`src/rtl/fetch_ctrl_if.sv`:
```
// fetch_ctrl_if: instruction-memory, redirect and decode-handshake signals of fetch_ctrl
interface fetch_ctrl_if;
   logic [7:0]  imem_addr;
   logic [31:0] imem_rdata;
   logic        stall;
   logic        redirect_valid;
   logic [7:0]  redirect_pc;
   logic        dec_valid;
   logic        dec_ready;
   logic [31:0] dec_insn;
   logic [7:0]  dec_pc;
   logic [1:0]  buf_count;
   logic        halted;
   logic        misalign;
   modport master (
      output imem_addr,
      input  imem_rdata,
      input  stall,
      input  redirect_valid,
      input  redirect_pc,
      output dec_valid,
      input  dec_ready,
      output dec_insn,
      output dec_pc,
      output buf_count,
      output halted,
      output misalign
   );
   modport slave (
      input  imem_addr,
      output imem_rdata,
      output stall,
      output redirect_valid,
      output redirect_pc,
      input  dec_valid,
      output dec_ready,
      input  dec_insn,
      input  dec_pc,
      input  buf_count,
      input  halted,
      input  misalign
   );
endinterface

```
`src/rtl/fetch_ctrl.sv`:
```
// fetch_ctrl: PC sequencer feeding a 2-entry decode buffer with redirect and halt; FETCH_HALT_EN enables halting on an all-zero word
module fetch_ctrl #(
   parameter logic [7:0] RESET_PC = 8'h00
) (
   input logic          clk,
   input logic          rst_n,
   fetch_ctrl_if.master bus
);
   typedef enum logic [1:0] {IDLE, RUN, HALT} state_t;
   state_t      state_q, state_d;
   logic [7:0]  pc_q, pc_d, pc0_q, pc0_d, pc1_q, pc1_d;
   logic [31:0] insn0_q, insn0_d, insn1_q, insn1_d;
   logic [1:0]  count_q, count_d;
   logic        valid_q, misalign_q, halted_q;
   logic        deq, fetch, zero_word, enq, to_tail;
   // Fetch/dequeue decisions, buffer movement and next PC/state; redirect overrides all of it
   always_comb begin
      state_d = state_q;
      pc_d    = pc_q;
      count_d = count_q;
      insn0_d = insn0_q;
      pc0_d   = pc0_q;
      insn1_d = insn1_q;
      pc1_d   = pc1_q;
      deq     = valid_q && bus.dec_ready;
      fetch   = state_q == RUN && !bus.stall && !bus.redirect_valid && (count_q != 2'd2 || deq);
`ifdef FETCH_HALT_EN
      zero_word = bus.imem_rdata == 32'h0;
`else
      zero_word = 1'b0;
`endif
      enq     = fetch && !zero_word;
      to_tail = count_q == 2'd2 || (count_q == 2'd1 && !deq);
      if (bus.redirect_valid) begin
         state_d = RUN;
         pc_d    = {bus.redirect_pc[7:2], 2'b00};
         count_d = 2'd0;
      end else begin
         if (state_q == IDLE) state_d = RUN;
         if (fetch && zero_word) state_d = HALT;
         if (deq && count_q == 2'd2) begin
            insn0_d = insn1_q;
            pc0_d   = pc1_q;
         end
         if (enq) begin
            pc_d = pc_q + 8'd4;
            if (to_tail) begin
               insn1_d = bus.imem_rdata;
               pc1_d   = pc_q;
            end else begin
               insn0_d = bus.imem_rdata;
               pc0_d   = pc_q;
            end
         end
         count_d = (enq && !deq) ? count_q + 2'd1 : (deq && !enq) ? count_q - 2'd1 : count_q;
      end
   end
   // State, PC and buffer registers; every output is taken straight from a register
   always_ff @(posedge clk) begin
      if (!rst_n) begin
         state_q    <= IDLE;
         pc_q       <= RESET_PC;
         count_q    <= 2'd0;
         insn0_q    <= 32'h0;
         pc0_q      <= 8'h0;
         insn1_q    <= 32'h0;
         pc1_q      <= 8'h0;
         valid_q    <= 1'b0;
         misalign_q <= 1'b0;
         halted_q   <= 1'b0;
      end else begin
         state_q    <= state_d;
         pc_q       <= pc_d;
         count_q    <= count_d;
         insn0_q    <= insn0_d;
         pc0_q      <= pc0_d;
         insn1_q    <= insn1_d;
         pc1_q      <= pc1_d;
         valid_q    <= count_d != 2'd0;
         misalign_q <= bus.redirect_valid && bus.redirect_pc[1:0] != 2'b00;
         halted_q   <= state_d == HALT;
      end
   end
   assign bus.imem_addr = pc_q;
   assign bus.dec_valid = valid_q;
   assign bus.dec_insn  = insn0_q;
   assign bus.dec_pc    = pc0_q;
   assign bus.buf_count = count_q;
   assign bus.halted    = halted_q;
   assign bus.misalign  = misalign_q;
endmodule

```
`src/flat_wrapper.sv`:
```
// flat-port wrapper written by rule: the top's interface ports become plain ports
module fetch_ctrl_flat 
#(
   parameter logic [7:0] RESET_PC = 8'h00
)
  (clk, rst_n, bus_imem_addr, bus_imem_rdata, bus_stall, bus_redirect_valid, bus_redirect_pc, bus_dec_valid, bus_dec_ready, bus_dec_insn, bus_dec_pc, bus_buf_count, bus_halted, bus_misalign);
  fetch_ctrl_if bus_i ();
  input logic clk;
  input logic rst_n;
  output wire logic [$bits(bus_i.imem_addr)-1:0] bus_imem_addr;
  input wire logic [$bits(bus_i.imem_rdata)-1:0] bus_imem_rdata;
  input wire logic [$bits(bus_i.stall)-1:0] bus_stall;
  input wire logic [$bits(bus_i.redirect_valid)-1:0] bus_redirect_valid;
  input wire logic [$bits(bus_i.redirect_pc)-1:0] bus_redirect_pc;
  output wire logic [$bits(bus_i.dec_valid)-1:0] bus_dec_valid;
  input wire logic [$bits(bus_i.dec_ready)-1:0] bus_dec_ready;
  output wire logic [$bits(bus_i.dec_insn)-1:0] bus_dec_insn;
  output wire logic [$bits(bus_i.dec_pc)-1:0] bus_dec_pc;
  output wire logic [$bits(bus_i.buf_count)-1:0] bus_buf_count;
  output wire logic [$bits(bus_i.halted)-1:0] bus_halted;
  output wire logic [$bits(bus_i.misalign)-1:0] bus_misalign;
  assign bus_imem_addr = bus_i.imem_addr;
  assign bus_i.imem_rdata = bus_imem_rdata;
  assign bus_i.stall = bus_stall;
  assign bus_i.redirect_valid = bus_redirect_valid;
  assign bus_i.redirect_pc = bus_redirect_pc;
  assign bus_dec_valid = bus_i.dec_valid;
  assign bus_i.dec_ready = bus_dec_ready;
  assign bus_dec_insn = bus_i.dec_insn;
  assign bus_dec_pc = bus_i.dec_pc;
  assign bus_buf_count = bus_i.buf_count;
  assign bus_halted = bus_i.halted;
  assign bus_misalign = bus_i.misalign;
  fetch_ctrl #(.RESET_PC(RESET_PC)) u_core (.clk(clk), .rst_n(rst_n), .bus(bus_i));
endmodule
```
`config.mk`:
```
export PLATFORM = ihp-sg13g2
export DESIGN_NAME = fetch_ctrl_flat
export DESIGN_NICKNAME = d
export VERILOG_FILES = /design/src/rtl/fetch_ctrl_if.sv /design/src/rtl/fetch_ctrl.sv /design/src/flat_wrapper.sv
export SDC_FILE = /design/constraint.sdc
export NUM_CORES = 1
export LEC_CHECK = 0
export CAP_MARGIN = 20
export CORE_AREA = 30 30 157 185
export DETAILED_ROUTE_END_ITERATION = 10
export DIE_AREA = 0 0 187 215
export DONT_BUFFER_PORTS = 1
export GPL_TIMING_DRIVEN = 1
export SYNTH_ARGS = -nofsm -noshare
export SYNTH_HDL_FRONTEND = slang
export SYNTH_SLANG_ARGS = --single-unit
```
`constraint.sdc`:
```
create_clock -name clk -period 3.1 [get_ports clk]
set_input_delay 0.775 -clock clk [delete_from_list [all_inputs] [get_ports clk]]
set_output_delay 0.775 -clock clk [all_outputs]
set_load 0.01 [all_outputs]
```
== After elaboration in Yosys (flattened, before gate mapping) ==
Index checks and enable logic that the tools add are counted.

* Bits in registers: 95
* Bits of input ports: 45
* Output and inout bits: 53
* Word-level logic and storage cells: 55

* Add/subtract/negate cells: 3
* Eq/ne operators: 5
* Muxes and demuxes: 13
* Bitwise logic cells: 2
* Reduce and logical (&&, ||, !) cells: 21

{| class="wikitable"
|+ Operator list
! kind !! count
|-
| $mux 32 || 3
|-
| $mux 8 || 5
|-
| $mux 2 || 5
|-
| $logic_and 1x1->1 || 9
|-
| $add 8x3->8 const B || 1
|-
| $reduce_bool 2->1 || 3
|-
| $eq 2x1->1 const B || 2
|-
| $eq 2x2->1 const B || 2
|-
| $logic_not 1->1 || 4
|-
| $reduce_and 3->1 || 1
|-
| $add 2x1->2 const B || 1
|-
| $logic_not 2->1 || 1
|-
| $logic_or 1x1->1 || 2
|-
| $ne 2x2->1 const B || 1
|-
| $not 1->1 || 2
|-
| $reduce_or 2->1 || 1
|-
| $sub 2x1->2 const B || 1
|}

== Longest topological paths before layout ==
Gate-level depths: netlist of the first run.

* Word-level depth: 10
* Mapped depth: 9
* Gate-level depth less buffers: 5

== Worst setup path after synthesis of the first run ==
No wires, ideal clock.

* Kind: input to register
* Start: input port bus_redirect_valid
* End: register u_core.insn1_q[27]
* Arrival: 1.435 ns
* Setup slack: 1.538 ns
* Stages: 9
* Path buffers: 4
* Path through: nor2_2 and2_1 buf_4 o21ai_1 buf_2 buf_4 buf_4 nand3_1 o21ai_1

* Cells in the longest elaborated chain, start to end: 4

{| class="wikitable"
|+ RTL lines
! what !! line !! source
|-
| start: declaration || flat_wrapper.sv:13 || <nowiki>input wire logic [$bits(bus_i.redirect_valid)-1:0] bus_redirect_valid;</nowiki>
|-
| $logic_not 1->1 || fetch_ctrl.sv:26 || <nowiki>fetch = state_q == RUN && !bus.stall && !bus.redirect_valid && (count_q != 2'd2 || deq);</nowiki>
|-
| $logic_and 1x1->1 (2 in series) || fetch_ctrl.sv:26 ||
|-
| $reduce_and 3->1 (no source line) * || -- ||
|-
| end signal: assignment || fetch_ctrl.sv:77 || <nowiki>insn1_q <= insn1_d;</nowiki>
|-
| end: declaration || fetch_ctrl.sv:12 || <nowiki>logic [31:0] insn0_q, insn0_d, insn1_q, insn1_d;</nowiki>
|}

Every way passes the cells marked *; elsewhere a longest branch is shown, timed or not.
A chain may end at the register's enable or synchronous reset.

== Worst setup path in the final report of the first run ==
* Start: input port bus_dec_ready
* End: register u_core.insn1_q[7]

* Cells in the longest elaborated chain, start to end: 5

{| class="wikitable"
|+ RTL lines
! what !! line !! source
|-
| start: declaration || flat_wrapper.sv:16 || <nowiki>input wire logic [$bits(bus_i.dec_ready)-1:0] bus_dec_ready;</nowiki>
|-
| $logic_and 1x1->1 * || fetch_ctrl.sv:25 || <nowiki>deq = valid_q && bus.dec_ready;</nowiki>
|-
| $logic_not 1->1 || fetch_ctrl.sv:33 || <nowiki>to_tail = count_q == 2'd2 || (count_q == 2'd1 && !deq);</nowiki>
|-
| $logic_and 1x1->1 || fetch_ctrl.sv:33 ||
|-
| $logic_or 1x1->1 || fetch_ctrl.sv:33 ||
|-
| $reduce_and 3->1 (no source line) * || -- ||
|}

Marks and branches as above.

==> results of run 1 <==
[cell usage after synthesis (all sizes together)]
cell and n:
xnor2 7, nand2b 1, and3 4, mux2 1
buf 40, inv 81, nor3 4, nor2 7
and2 2, dfrbpq 91, tielo 1, nor2b 3
a221oi 38, nor4 2, a21oi 10, nand3 40
nand4 2, nand2 46, tiehi 1, o21ai 85
[stage by stage]
| step | setup WS (ns) | hold WS [ns] |
|---|---|---|
| floorplan | 1.54 | 0.250 |
| global placement | 1.01 | 0.277 |
| detailed placement | 0.972 | 0.282 |
| CTS | 1.28 | 0.290 |
| global route | 1.17 | 0.297 |
| finish | 1.30 | 0.286 |
[cell families after synthesis]
kind of cell,after synthesis,synth area share
and+or+nand+nor,111,0.122
DFF,91,0.572
xor gates and xnor gates,7,0.0130
other,2,0.00186
buffers and inverters,121,0.107
muxes,1,0.00233
AOI/OAI and AO/OA,133,0.182
[worst max path at each step]
stage                       start                                   end  slack (ns)  cells past startpoint
2_1_floorplan  bus_redirect_valid       u_core.insn1_q[27]$_SDFFE_PN0P_        1.54                      9
3_3_place_gp        bus_dec_ready        u_core.insn1_q[4]$_SDFFE_PN0P_        1.01                      8
3_5_place_dp   bus_redirect_valid  u_core.bus.dec_insn[13]$_SDFFE_PN0N_        0.97                      7
4_1_cts        bus_redirect_valid  u_core.bus.dec_insn[13]$_SDFFE_PN0N_        1.28                      7
5_1_grt             bus_dec_ready        u_core.insn1_q[7]$_SDFFE_PN0P_        1.17                      8
6_report            bus_dec_ready        u_core.insn1_q[7]$_SDFFE_PN0P_        1.30                      8
[power groups by stage]
stage,Clock [mW],Sequential [mW],Combinational (mW)
after global placement,0,1.68,0.0731
after detailed placement,0,1.68,0.0762
after floorplan,0,1.66,0.0775
after CTS,1.15,1.66,0.0765
after global routing,1.19,1.66,0.0917
final,1.13,1.66,0.0783
[sequential cells by signal, summed over array words and instances (netlist names)]
register,flops
u_core.bus.imem_addr,6
u_core.pc1_q,6
u_core.bus.dec_pc,8
u_core.bus.misalign,1
u_core.bus.dec_insn,32
u_core.bus.dec_valid,1
u_core.insn1_q,32
u_core.bus.buf_count,2
u_core.state_q,2
u_core.bus.halted,1
[critical path: stages]
cell,delay [ns]
a21oi_1,0.05
and2_1,0.11
o21ai_1,0.22
buf_1,0.24
buf_1,0.21
buf_1,0.20
nand3_1,0.12
o21ai_1,0.05
[cell usage in the layout (no fill, tap or decap), types with 10 or more instances in the layout]
master	count
dfrbpq_1	91
inv_1	86
nand2_1	46
nand3_1	40
o21ai_1	85
a21oi_1	10
buf_16	16
a221oi_1	38
tiehi	91
buf_1	30
[per-layer routing]
layer / vias up / track usage / part of all wire / routed length [µm]
Metal5: - / 0 / 0 / 0
Metal4: 0 / 0 / 0.019 / 288
Metal3: 40 / 0.0821 / 0.45 / 6880
Metal2: 1452 / 0.133 / 0.53 / 8150
Metal1: 1754 / - / - / -
[final cells by class]
cell class,instances,area (µm²)
fillers,1111,10100
multi-input cells,252,2480
repair buffers,30,218
inverters,81,441
clock buffers,17,749
flip-flops and latches,91,4460
tie cells,93,675
clock inverters,5,27.2
==> results.toml, run 1 <==
[synthesis]
ys_seq_elements = 91
synth.area.top_cells = "dfrbpq_1 57%, o21ai_1 9.9%, a221oi_1 7.1%"
synthesis.area_um2 = 7790
yosysWarnings = 1
synth.distinct_cells = 25
synth_top_area_frac = 0.572
syn_avg_cell_area_um2 = 16.7
synth_top_area_cell = "dfrbpq_1"
netlist_instances = 466
yosysSeqAreaShare = 0.572

[pwr]
vdd_drop_max_mv = 4.39
pwr-share-seq = 0.579
combPwrFrac = 0.027
p_leak_nw = 676
cellPowerDensity_nw_per_um2 = 317
switching_share = 0.151
power_switching_mw = 0.433
p_total_mw = 2.87
pwr-share-clk = 0.394
internal-power_mw = 2.43

[flow_run]
cap_violations = 0

[drt]
firstDrtPassIters = 4
drc = 0
drt-initial-drc-count = 174
ant_nets = 0
vias = 3246
wl_per_cell_um = 26.9
detail_route.wirelength_um = 15300
vias_per_cell = 5.70

[sta]
hold_viol_final = 0
worst_pin_slew_ns = 0.271
fin_crit_ns = 1.80
drv_fanout = 1
rsz0062_at_grt = "no"
slew_headroom = 0.892
setup_tns_ns = 0
finalClockSkew_ns = 0.00886
timing.final.crit_share = 0.580
slew_violations = 0
max_freq_ghz = 0.556
setup_viol = 0

[finish]
finalNetCount = 611
drive_gt1_frac = 0.0369
area_growth_pct = 16.2
fin_area_um2 = 9050
stdcell_count = 569
diodes = 0
fin_util = 0.472

[global_routing]
grt_max_degree = 126
grt_pass1_wl_um = 22900
grt-ovfl-total = 0
antenna_found_initial = 0
grt_usage = 0.0525
first_global_vias = 3283

[clock_tree]
cts_setup_buffers = 0
clock_sinks = 91
cts_max_path_buffers = 2
root_buffer = "buf_8"
ctsResizeCount = 0
cts_hold_buf = 0
tritoncts = "built"
cts-htree-levels = 4
clk_latency_ns = 0.30
cts_buffers = 17
path_clk_slew_ns = 0.03

[setup_path]
cp-start-kind = "input pin"
reg2reg_slack_ns = 1.47
rr_worst_depth = 7
r2r_start = "u_core.bus.buf_count[1]$_SDFF_PN0_"
cp-end-kind = "flip-flop"
arrival_ns = 1.96
crit_type = "input pin to flip-flop"
cp.required_ns = 3.27
cp_max_fo = 8
r2r-end = "u_core.bus.dec_insn[13]$_SDFFE_PN0N_"

[worst_hold_path]
hold_path.class = "flip-flop to flip-flop"
min-delay-start = "u_core.insn1_q[6]$_SDFFE_PN0P_"
worstHoldPathCells = 2
min_to = "u_core.insn1_q[6]$_SDFFE_PN0P_"

[placed_design]
placed_cell_area_um2 = 8280
port_buffers = 0
dpl.cell_count = 547
dp_hpwl_um = 12100
gp_congestion = 0.537

[run_status]
failed_checks = "fanout limit"
status = "complete, but fails checks"

[floorplanning]
fp.dieArea_um2 = 40200
start_util = 0.406
num_rows = 40
taps = 0
ios = 98
die_x_um = 187
core_um2 = 19200
die_y_um = 215
(Power assumes the default switching activity.)
==> run 2: changes to the inputs <==
==> constraint.sdc (replaced) <==
create_clock -name clk -period 1.55 [get_ports clk]
set_input_delay 0.3875 -clock clk [delete_from_list [all_inputs] [get_ports clk]]
set_output_delay 0.3875 -clock clk [all_outputs]
set_load 0.01 [all_outputs]
==> run 2 against run 1 <==
  * Clock skew is 0.0027 ns lower
  * The run still ends with fanout limit unresolved
  * Non-clock buffer count is 9 higher
  * Combinational power is 100% higher
  * Largest power group unchanged
  * Critical endpoint is now u_core.bus.dec_insn[3]$_SDFFE_PN0N_
  * Largest cell class unchanged
==> results.toml, run 2 (synthesized netlist as in run 1, its figures left out) <==
[global_routing]
grt_usage = 0.0516
grt_max_degree = 126
antenna_found_initial = 0
grt_pass1_wl_um = 22900
first_global_vias = 3298
grt-ovfl-total = 0

[setup_path]
cp-end-kind = "flip-flop"
cp_slowest_stage_delay_ns = 0.26
arrival_ns = 1.56
cp-start-kind = "flip-flop"
cp_max_fo = 8
cp.required_ns = 1.70
path_cells = "nor2b_2, and3_1, nand2_1, buf_1, buf_1, o21ai_1, a221oi_1"
crit_slowest_cell = "dfrbpq_1"
path_buf_inv = 2
crit_type = "flip-flop to flip-flop"
critPathTopFamily = "simple AND/OR/NAND/NOR gates"
cpMostUsedCell = "buf_1"

[drt]
drt-initial-drc-count = 182
vias = 3232
wl_per_cell_um = 26.2
ant_nets = 0
firstDrtPassIters = 4
drc = 0
vias_per_cell = 5.59
detail_route.wirelength_um = 15200

[finish]
diodes = 0
drive_gt1_frac = 0.0536
fin_util = 0.478
fin_area_um2 = 9160
nFillCells = 1111
layout_common_cells = "91 x dfrbpq_1, 91 x tiehi, 86 x inv_1, 85 x o21ai_1, 46 x nand2_1"
finalNetCount = 620
stdcell_count = 578
area_growth_pct = 17.6

[sta]
hold_viol_final = 0
slew_violations = 0
hold_ws_ns = 0.202
finalClockSkew_ns = 0.00611
fin_crit_ns = 1.41
rsz0062_at_grt = "no"
setup_viol = 0
max_freq_ghz = 0.710
setup_tns_ns = 0
slew_headroom = 0.911
timing.final.crit_share = 0.908
drv_fanout = 1
worst_pin_slew_ns = 0.224

[clock_tree]
cts-htree-levels = 4
tritoncts = "built"
cts_max_path_buffers = 2
ctsResizeCount = 0
root_buffer = "buf_8"
cts_buffers = 17
clk_latency_ns = 0.29
cts_setup_buffers = 0
path_clk_slew_ns = 0.03
cts_hold_buf = 0
clock_sinks = 91

[pwr]
cellPowerDensity_nw_per_um2 = 626
vdd_drop_max_mv = 8.30
combPwrFrac = 0.028
power_switching_mw = 0.861
internal-power_mw = 4.87
pwr-share-clk = 0.393
switching_share = 0.150
pwr-share-seq = 0.579
p_leak_nw = 671

[floorplanning]
num_rows = 40
fp.dieArea_um2 = 40200
die_y_um = 215
start_util = 0.406
core_um2 = 19200
ios = 98
taps = 0
die_x_um = 187

[flow_run]
cap_violations = 0

[placed_design]
port_buffers = 0
dpl.cell_count = 556
placed_cell_area_um2 = 8380
dp_hpwl_um = 12100
gp_congestion = 0.540

[worst_hold_path]
hold_path.class = "input pin to flip-flop"

[run_status]
failed_checks = "fanout limit"
status = "complete, but fails checks"
==> run 2: metrics by stage <==
| step | total power, mW | setup WS (ns) |
|---|---|---|
| after floorplan | 3.48 | 0.375 |
| after global placement | 3.50 | 0.104 |
| after detailed placement | 3.51 | 0.0318 |
| after CTS | 5.78 | 0.116 |
| after global routing | 5.90 | 0.00787 |
| final | 5.73 | 0.142 |
==> run 2: worst paths after layout <==
check                                      from                             endpoint  slack, ns  cells past startpoint
min                           bus_imem_rdata[6]       u_core.insn1_q[6]$_SDFFE_PN0P_       0.20                      2
min reg2reg        u_core.state_q[0]$_SDFF_PN0_         u_core.bus.halted$_SDFF_PN0_       0.29                      1
max          u_core.bus.buf_count[1]$_SDFF_PN0_  u_core.bus.dec_insn[3]$_SDFFE_PN0N_       0.14                      7
max reg2reg  u_core.bus.buf_count[1]$_SDFF_PN0_  u_core.bus.dec_insn[3]$_SDFFE_PN0N_       0.14                      7
==> run 2: layout make-up <==
type / count / area (µm²) / area share
Sequential cell: 91 / 4460 / 0.487
Clock buffer: 17 / 749 / 0.0818
Inverter: 81 / 441 / 0.0482
Clock inverter: 5 / 27.2 / 0.00297
Multi-Input combinational cell: 252 / 2480 / 0.271
Tie cell: 93 / 675 / 0.0737
Timing Repair Buffer: 39 / 321 / 0.0351
==> run 2: power groups by stage <==
stage                     Combinational (mW)  Sequential, mW  Clock [mW]
final                                  0.160            3.32        2.25
after global routing                   0.187            3.33        2.39
after CTS                              0.155            3.32        2.30
after detailed placement               0.155            3.35           0
after global placement                 0.149            3.35           0
after floorplan                        0.155            3.33           0
==> run 2: routing by layer <==
metal / up-vias / wire length (µm) / global-route usage
Metal3: 30 / 6810 / 0.0839
Metal4: 0 / 105 / 0
Metal5: - / 0 / 0
Metal1: 1770 / - / -
Metal2: 1432 / 8250 / 0.127
